File: config.mk
export PLATFORM = asap7
export DESIGN_NAME = rtc_clock_hms
export DESIGN_NICKNAME = d
export VERILOG_FILES = /design/src/rtl/rtc_pkg.sv /design/src/rtl/rtc_prescaler.sv /design/src/rtl/rtc_clock_hms.sv
export SDC_FILE = /design/constraint.sdc
export NUM_CORES = 1
export LEC_CHECK = 0
export BUFFER_PORTS_ARGS = -buffer_cell BUFx2_ASAP7_75t_R
export CAP_MARGIN = 20
export CORE_ASPECT_RATIO = 1.4
export CORE_UTILIZATION = 32
export CORNER = TC
export CTS_BUF_LIST = BUFx4_ASAP7_75t_R
export DETAILED_ROUTE_END_ITERATION = 8
export GPL_TIMING_DRIVEN = 0
export PLACE_DENSITY = 0.49
export SLEW_MARGIN = 10
export SYNTH_ARGS = -nofsm -noshare
export SYNTH_HDL_FRONTEND = slang
export SYNTH_SLANG_ARGS = --single-unit
File: constraint.sdc
# times in ps, capacitances in fF
create_clock -name clk -period 520 [get_ports clk]
set_input_delay 52 -clock clk [delete_from_list [all_inputs] [get_ports clk]]
set_output_delay 52 -clock clk [all_outputs]
set_load 2 [all_outputs]
File: src/rtl/rtc_pkg.sv
// Shared field widths, range limits and the 24h-to-12h display helper
// for the hours/minutes/seconds real-time clock.
package rtc_pkg;

    localparam int HOUR_W = 5;
    localparam int MS_W   = 6;

    localparam logic [MS_W-1:0]   SEC_MAX    = 6'd59;
    localparam logic [MS_W-1:0]   MIN_MAX    = 6'd59;
    localparam logic [HOUR_W-1:0] HOUR24_MAX = 5'd23;

    // Returns {am_pm, hour12}; hour24 values 0 and 12 both display as 12.
    function automatic logic [HOUR_W:0] to_12h(input logic [HOUR_W-1:0] hour24);
        logic              pm;
        logic [HOUR_W-1:0] hour12;
        pm     = (hour24 >= HOUR_W'(12));
        hour12 = pm ? (hour24 - HOUR_W'(12)) : hour24;
        if (hour12 == '0) begin
            hour12 = HOUR_W'(12);
        end
        return {pm, hour12};
    endfunction

endpackage

File: src/rtl/rtc_prescaler.sv
// Divides the fabric clock down to a one-second advance strobe.
// adv is combinational and marks the edge at which the count wraps.
module rtc_prescaler #(
    parameter int TICK_DIV = 50_000_000
) (
    input  logic clk,
    input  logic rst_n,
    input  logic run,
    input  logic clr,
    output logic adv
);

    localparam int CNT_W = ($clog2(TICK_DIV) < 1) ? 1 : $clog2(TICK_DIV);
    localparam logic [CNT_W-1:0] CNT_LAST = CNT_W'(TICK_DIV - 1);

    logic [CNT_W-1:0] cnt;

    assign adv = run && (cnt == CNT_LAST);

    // clr restarts the second so a freshly loaded time lasts a full period.
    always_ff @(posedge clk) begin
        if (!rst_n) begin
            cnt <= '0;
        end else if (clr) begin
            cnt <= '0;
        end else if (run) begin
            if (cnt == CNT_LAST) begin
                cnt <= '0;
            end else begin
                cnt <= cnt + CNT_W'(1);
            end
        end
    end

endmodule

File: src/rtl/rtc_clock_hms.sv
// Hours/minutes/seconds real-time clock with internal prescaler,
// 12h/24h display, range-checked time load and a one-shot alarm.
module rtc_clock_hms
    import rtc_pkg::*;
#(
    parameter int TICK_DIV   = 50_000_000,
    parameter int RST_HOUR24 = 0
) (
    input  logic              clk,
    input  logic              rst_n,
    input  logic              run,
    input  logic              mode_24h,
    input  logic              load,
    input  logic [HOUR_W-1:0] load_hour24,
    input  logic [MS_W-1:0]   load_min,
    input  logic [MS_W-1:0]   load_sec,
    input  logic              alarm_en,
    input  logic [HOUR_W-1:0] alarm_hour24,
    input  logic [MS_W-1:0]   alarm_min,
    output logic [HOUR_W-1:0] hours,
    output logic [MS_W-1:0]   minutes,
    output logic [MS_W-1:0]   seconds,
    output logic              am_pm,
    output logic              tick,
    output logic              load_err,
    output logic              alarm_hit
);

    logic [HOUR_W-1:0] hour24_q;
    logic [MS_W-1:0]   min_q;
    logic [MS_W-1:0]   sec_q;
    logic              tick_q;
    logic              load_err_q;
    logic              alarm_hit_q;

    logic              adv;
    logic              load_ok;
    logic [HOUR_W-1:0] hour24_n;
    logic [MS_W-1:0]   min_n;
    logic [MS_W-1:0]   sec_n;
    logic              alarm_match;
    logic [HOUR_W:0]   disp12;

    assign load_ok = load
                  && (load_hour24 <= HOUR24_MAX)
                  && (load_min    <= MIN_MAX)
                  && (load_sec    <= SEC_MAX);

    rtc_prescaler #(
        .TICK_DIV (TICK_DIV)
    ) u_prescaler (
        .clk   (clk),
        .rst_n (rst_n),
        .run   (run),
        .clr   (load_ok),
        .adv   (adv)
    );

    // Time one second ahead of the current state, with the full carry chain.
    always_comb begin
        sec_n    = sec_q + MS_W'(1);
        min_n    = min_q;
        hour24_n = hour24_q;
        if (sec_q == SEC_MAX) begin
            sec_n = '0;
            if (min_q == MIN_MAX) begin
                min_n    = '0;
                hour24_n = (hour24_q == HOUR24_MAX) ? '0 : (hour24_q + HOUR_W'(1));
            end else begin
                min_n = min_q + MS_W'(1);
            end
        end
    end

    // Out-of-range alarm fields can never equal a legal next time.
    assign alarm_match = alarm_en
                      && (hour24_n == alarm_hour24)
                      && (min_n    == alarm_min)
                      && (sec_n    == '0);

    // A valid load overrides a coincident advance; a rejected load leaves
    // the running time alone and only reports the error.
    always_ff @(posedge clk) begin
        if (!rst_n) begin
            hour24_q    <= HOUR_W'(RST_HOUR24);
            min_q       <= '0;
            sec_q       <= '0;
            tick_q      <= 1'b0;
            load_err_q  <= 1'b0;
            alarm_hit_q <= 1'b0;
        end else begin
            tick_q      <= 1'b0;
            load_err_q  <= 1'b0;
            alarm_hit_q <= 1'b0;
            if (load_ok) begin
                hour24_q <= load_hour24;
                min_q    <= load_min;
                sec_q    <= load_sec;
            end else begin
                if (load) begin
                    load_err_q <= 1'b1;
                end
                if (adv) begin
                    hour24_q    <= hour24_n;
                    min_q       <= min_n;
                    sec_q       <= sec_n;
                    tick_q      <= 1'b1;
                    alarm_hit_q <= alarm_match;
                end
            end
        end
    end

    assign disp12    = to_12h(hour24_q);
    assign hours     = mode_24h ? hour24_q : disp12[HOUR_W-1:0];
    assign am_pm     = disp12[HOUR_W];
    assign minutes   = min_q;
    assign seconds   = sec_q;
    assign tick      = tick_q;
    assign load_err  = load_err_q;
    assign alarm_hit = alarm_hit_q;

endmodule

==> run_results.csv, run 1 <==
group,metric,value,unit
synth,syn_inst,386,
setup_path,critical_path.cell_chain,"BUFx6f > OR4x1 > OR5x1 > OR4x1 > BUFx6f > OR4x1 > OA211x2 > NOR2x2",
sta,timing.hold.ws,6.695,ps
synth,ys_warn_count,1,
sta,fin_ws,154.6,ps
synth,syn_avg_cell_area,0.1200,µm²
min_path,min_path_type,"in -> reg",
sta,grt_setup_unrepaired,"false",
setup_path,path_max_fanout,10,
clocking,htree_levels,2,
route,drt_wl_total,1.114,mm
clocking,numCtsBuffers,5,
sta,fin_skew,3.207,ps
placement,port-buffer-count,53,
clocking,cts_buffer_depth,2,
global_route,grt_pass1_vias,3468,
clocking,cts_resized,0,
placement,gp_congestion,0.5371,
cells_and_area,layout_common_cells,"71 x BUFx2, 46 x DFFHQNx1, 38 x INVx1, 33 x OR3x1, 24 x AND2x2",
sta,tightestPinTransition,75.02,ps
synth,synth.ff_latch_count,46,
setup_path,r2r_setup_slack,155,ps
route,dr.pass1.iters,3,
route,wl_per_cell,2.025,µm
setup_path,cpPeakStageDelay,57,ps
setup_path,slowest_stage,"OR4x1",
min_path,hold-path-cell-count,2,
setup_path,cp_num_buf_inv,2,
sta,tns,0,ps
route,drtIter0Drc,62,
cells_and_area,postLayoutCoreUtil,0.3805,
die,ios,55,
die,initial_core_util,0.3268,
setup_path,rr_startpoint,"u_prescaler.cnt[6]",
sta,report.final.slew_viol_count,0,
clocking,cts_root_buf,"BUFx4",
setup_path,arrival,413,ps
clocking,insertion_delay,59,ps
setup_path,regToRegEndpoint,"seconds[3]",
route,viasPerCell,6.575,
sta,finalCritPeriodShare,0.7026,
cells_and_area,drive_gt1_frac,0.4215,
clocking,path_clk_slew,26,ps
synth,synth_cell_types,35,
setup_path,critPathRequiredTime,567,ps
synth,synth_area,46.34,µm²
die,core,141.8,µm²
min_path,min_to,"load_err",
outcome,outcome,"finished, final reports clean",
route,wl_m3,636,µm
setup_path,cpMostUsedCell,"OR4x1",
cells_and_area,final_common_cell,"BUFx2",
global_route,overflow,0,
route,drtAntennaViolNets,0,
sta,maxSlewHeadroom,0.7656,
setup_path,crit_family,"simple AND/OR/NAND/NOR gates",
setup_path,reg2reg_depth,8,
cells_and_area,fin_cells,550,
global_route,grt_max_degree,13,
synth,yosysSeqAreaShare,0.2895,
clocking,hold_buffers,0,
cells_and_area,fin_nets,480,
die,rows,52,
power_and_ir_drop,power_density,4131,nW/µm²
global_route,grt_pass1_wl,1.729,mm
run,drv_cap,0,
cells_and_area,fin_area,53.95,µm²
sta,layout_min_cycle_time,365.4,ps
clocking,cts_tree,"built",
setup_path,start_kind,"flip-flop",
clocking,cts_setup_buffers,0,
clocking,cts_sinks,46,
sta,hold_viol,0,
placement,dpl_worst_slack,150.7,ps
cells_and_area,n_antenna_cell,0,
power_and_ir_drop,p_leak,47.53,nW
cells_and_area,syn2layout_area_growth,16.43,%
route,wirelength_m2,392,µm
power_and_ir_drop,vdd_drop_max,1.518,mV
placement,placed_cell_area,53.23,µm²
sta,setup-violations-final,0,
route,num_vias,3616,
die,die_w,12.17,µm
placement,dp_hpwl,864.6,µm
synth,syn-num-nets,420,
min_path,worstHoldStart,"load",
route,wl_m4,58,µm
setup_path,cp-end-kind,"flip-flop",
sta,fmax,2.737,GHz
global_route,grt_usage,0.06925,
die,die_h,16.24,µm
power_and_ir_drop,finalPower,0.2228,mW
placement,dp_cells,543,
die,fp.dieArea,197.6,µm²
route,drc,0,
setup_path,critPathKind,"reg -> reg",
worst max path at each step:
stage                        from         end  slack, ps  cells after the start
3_5_place_dp   u_prescaler.cnt[6]  seconds[3]        151                      8
5_1_grt        u_prescaler.cnt[4]   alarm_hit        146                      7
3_3_place_gp   u_prescaler.cnt[6]   alarm_hit        152                      8
2_1_floorplan  u_prescaler.cnt[6]   alarm_hit        179                      8
6_report       u_prescaler.cnt[6]  seconds[3]        155                      8
4_1_cts        u_prescaler.cnt[4]   alarm_hit        153                      7
state kept, by name (all words and copies together) (netlist names):
signal	count
alarm_hit	1
hour24_q	5
tick	1
u_prescaler.cnt	26
seconds	6
minutes	6
load_err	1
kinds of logic (layout without fill, tap and decap cells):
logic type / Yosys count / after routing / synth area share
simple gates: 181 / 181 / 0.3707
compound gates: 71 / 71 / 0.1687
flops: 46 / 46 / 0.2895
xor+xnor: 27 / 27 / 0.09377
buf+inv: 61 / 121 / 0.07741
cell usage after synthesis, drive strengths merged:
| cell | number | area share |
|---|---|---|
| OA31 | 1 | 0.0047 |
| AOI21 | 4 | 0.010 |
| AO32 | 2 | 0.0050 |
| NAND3 | 2 | 0.0069 |
| OR5 | 12 | 0.030 |
| XOR2 | 14 | 0.048 |
| AND2 | 24 | 0.045 |
| OAI22 | 1 | 0.0031 |
| INV | 38 | 0.036 |
| AND4 | 8 | 0.018 |
| AO22 | 4 | 0.011 |
| BUF | 23 | 0.042 |
| AOI22 | 1 | 0.0031 |
| AO21 | 15 | 0.028 |
| OAI21 | 9 | 0.023 |
| NAND2 | 18 | 0.034 |
| NOR2 | 20 | 0.039 |
| OR4 | 23 | 0.051 |
| AOI211 | 1 | 0.0038 |
| NOR3 | 2 | 0.0069 |
| AND5 | 4 | 0.010 |
| AND3 | 18 | 0.034 |
| OA21 | 21 | 0.046 |
| OA211 | 12 | 0.030 |
| OR2 | 17 | 0.033 |
| DFFHQN | 46 | 0.29 |
| OR3 | 33 | 0.062 |
| XNOR2 | 13 | 0.045 |
report_power, final:
group          internal, mW  switching (mW)
Sequential            0.108         0.00328
Clock                0.0243          0.0342
Combinational        0.0272          0.0257
Total                 0.160          0.0632
layer usage:
metal | vias to the layer above | part of all wire | GRT usage
M7 | - | 0 | 0
M5 | 0 | 0.023 | 0.01457
M2 | 1972 | 0.35 | 0.1250
M6 | 0 | 0 | 0
M3 | 136 | 0.57 | 0.1666
M1 | 1473 | - | -
M4 | 35 | 0.052 | 0.02480
final cells by class:
| type | count | area, µm² |
|---|---|---|
| fillers | 760 | 87.83 |
| multi-input cells | 279 | 29.34 |
| flip-flops and latches | 46 | 13.41 |
| repair buffers | 53 | 3.864 |
| well taps | 104 | 3.033 |
| plain buffers | 23 | 1.925 |
| inverters | 38 | 1.662 |
| clock buffers | 7 | 0.7144 |
No activity file was read; power rests on OpenSTA's default activity.
==> run 2: changes to the inputs <==
--- a/config.mk
+++ b/config.mk
@@ -13,7 +13,7 @@
 export CTS_BUF_LIST = BUFx4_ASAP7_75t_R
 export DETAILED_ROUTE_END_ITERATION = 8
 export GPL_TIMING_DRIVEN = 0
-export PLACE_DENSITY = 0.49
+export PLACE_DENSITY = 0.5
 export SLEW_MARGIN = 10
 export SYNTH_ARGS = -nofsm -noshare
 export SYNTH_HDL_FRONTEND = slang
==> constraint.sdc (replaced) <==
# times in ps, capacitances in fF
create_clock -name clk -period 300 [get_ports clk]
set_input_delay 30 -clock clk [delete_from_list [all_inputs] [get_ports clk]]
set_output_delay 30 -clock clk [all_outputs]
set_load 2 [all_outputs]
==> run_results.csv, run 2 (synthesis results as in run 1) <==
group,metric,value,unit
route,num_vias,3862,
route,wirelength_m2,418,µm
setup_path,arrival,389,ps
power_and_ir_drop,switching_share,0.2983,
die,core,141.8,µm²
sta,hold_viol,0,
setup_path,path_max_fanout,5,
setup_path,critPathRequiredTime,348,ps
cells_and_area,n_antenna_cell,0,
clocking,insertion_delay,61,ps
global_route,grt_pass1_wl,1.728,mm
clocking,htree_levels,2,
clocking,cts_tree,"built",
cells_and_area,fin_cells,594,
sta,tightestPinTransition,74.42,ps
clocking,path_clk_slew,30,ps
global_route,overflow,0,
power_and_ir_drop,p_switching,0.1166,mW
power_and_ir_drop,vdd_drop_max,3.111,mV
power_and_ir_drop,power_density,6628,nW/µm²
sta,finalCritPeriodShare,1.138,
cells_and_area,final_common_cell,"BUFx2",
route,drc,0,
route,drtIter0Drc,137,
clocking,numCtsBuffers,5,
die,die_w,12.17,µm
cells_and_area,syn2layout_area_growth,27.25,%
placement,gp_congestion,0.5488,
placement,port-buffer-count,53,
cells_and_area,fin_nets,523,
outcome,outcome,"finished, violations left",
route,wl_m3,638,µm
outcome,violations,"negative setup slack",
die,fp.dieArea,197.6,µm²
placement,dp_hpwl,855.1,µm
power_and_ir_drop,p_seq_frac,0.494,
cells_and_area,layout_common_cells,"72 x BUFx2, 46 x DFFHQNx1, 38 x INVx1, 33 x BUFx3, 32 x OR3x1",
route,drt_wl_total,1.157,mm
cells_and_area,regMostFlops,"u_prescaler.cnt",
setup_path,setup.worst_path.start,"u_prescaler.cnt[4]",
die,die_h,16.24,µm
cells_and_area,drive_gt1_frac,0.4837,
min_path,worstHoldStart,"load_sec[5]",
setup_path,cp-end-kind,"flip-flop",
route,wl_m4,62,µm
sta,report.final.slew_viol_count,0,
power_and_ir_drop,clkPwrFrac,0.251,
sta,fin_ws,-41.43,ps
setup_path,rr_startpoint,"u_prescaler.cnt[4]",
sta,layout_min_cycle_time,341.4,ps
route,wl_per_cell,1.948,µm
sta,fmax,2.929,GHz
clocking,cts_root_buf,"BUFx4",
die,ios,55,
cells_and_area,largest_reg_flops,26,
sta,fin_skew,4.936,ps
min_path,min_path_type,"in -> reg",
global_route,grt_usage,0.07007,
clocking,cts_sinks,46,
sta,maxSlewHeadroom,0.7674,
run,drv_cap,0,
placement,dp_cells,543,
sta,grt_setup_unrepaired,"true",
cells_and_area,postLayoutCoreUtil,0.4159,
setup_path,start_kind,"flip-flop",
power_and_ir_drop,p_leak,58.37,nW
setup_path,slowest_stage,"DFFHQNx1",
setup_path,cpPeakStageDelay,66,ps
sta,setup-violations-final,29,
route,top_layer,"M5",
power_and_ir_drop,pwr-share-comb,0.255,
die,rows,52,
sta,timing.hold.ws,3.898,ps
route,dr.pass1.iters,3,
route,viasPerCell,6.502,
clocking,cts_buffer_depth,2,
route,drtAntennaViolNets,0,
setup_path,critical_path.cell_chain,"OR4x1 > OR5x1 > OR4x1 > BUFx6f > OR5x1 > AOI21x1 > AND4x2",
global_route,grt_pass1_vias,3602,
global_route,grt_max_degree,15,
power_and_ir_drop,p_int,0.2742,mW
die,initial_core_util,0.3268,
setup_path,critPathKind,"reg -> reg",
[run 2: power groups by stage]
stage	Combinational, mW	Sequential [mW]	Clock, mW
final	0.0999	0.193	0.0979
after global routing	0.104	0.193	0.106
after CTS	0.0962	0.193	0.102
after detailed placement	0.0921	0.201	0
after global placement	0.0917	0.201	0
after floorplan	0.0679	0.200	0
[run 2: layer usage]
layer  GRT usage  vias to the layer above
M7             0                        -
M2        0.1291                     2092
M5       0.01970                        0
M1             -                     1562
M6             0                        0
M3        0.1649                      169
M4       0.02198                       39
[run 2: metrics by stage]
stage | area [µm²] | worst slack [ps] | power (mW) | setup TNS (ps)
4_1_cts | 56.88 | -48.12 | 0.3908 | -884.8
6_report | 58.96 | -41.43 | 0.3908 | -692.4
3_5_place_dp | 53.23 | -67.90 | 0.2930 | -894.3
3_3_place_gp | 53.23 | -67.39 | 0.2926 | -862.7
2_1_floorplan | 46.34 | -35.86 | 0.2680 | -200.1
5_1_grt | 58.96 | -49.05 | 0.4036 | -906.2
[run 2: timing repair]
action                                 CTS  global route
hold buffers                             5             0
gates resized for setup                 17            19
cloned                                   1             0
pin swaps                                8            31
endpoints found under the hold margin    4             0
setup buffers                           22            16
setup endpoints to repair               31            35
[run 2: path summary, 6_finish.rpt]
kind	end	cells past startpoint	slack [ps]
setup / recovery	alarm_hit	7	-41
hold / removal	seconds[5]	3	4
hold reg to reg	u_prescaler.cnt[9]	2	74
setup reg to reg	alarm_hit	7	-41
[run 2: worst max-delay path: cells and delay by family (launching register included)]
kind / cells / cell delay [ps]
AOI/OAI and AO/OA: 1 / 16
buffers and inverters: 1 / 27
and+or+nand+nor: 5 / 218
DFF: 1 / 66
[run 2: final cells by class]
type	count	area, µm²
clock inverter	3	0.2041
fill	769	82.81
inverter	38	1.662
buffer	22	2.012
clock buffer	5	0.5103
tap	104	3.033
multi-input combinational	279	29.96
sequential	46	13.41
timing repair buffer	97	8.165
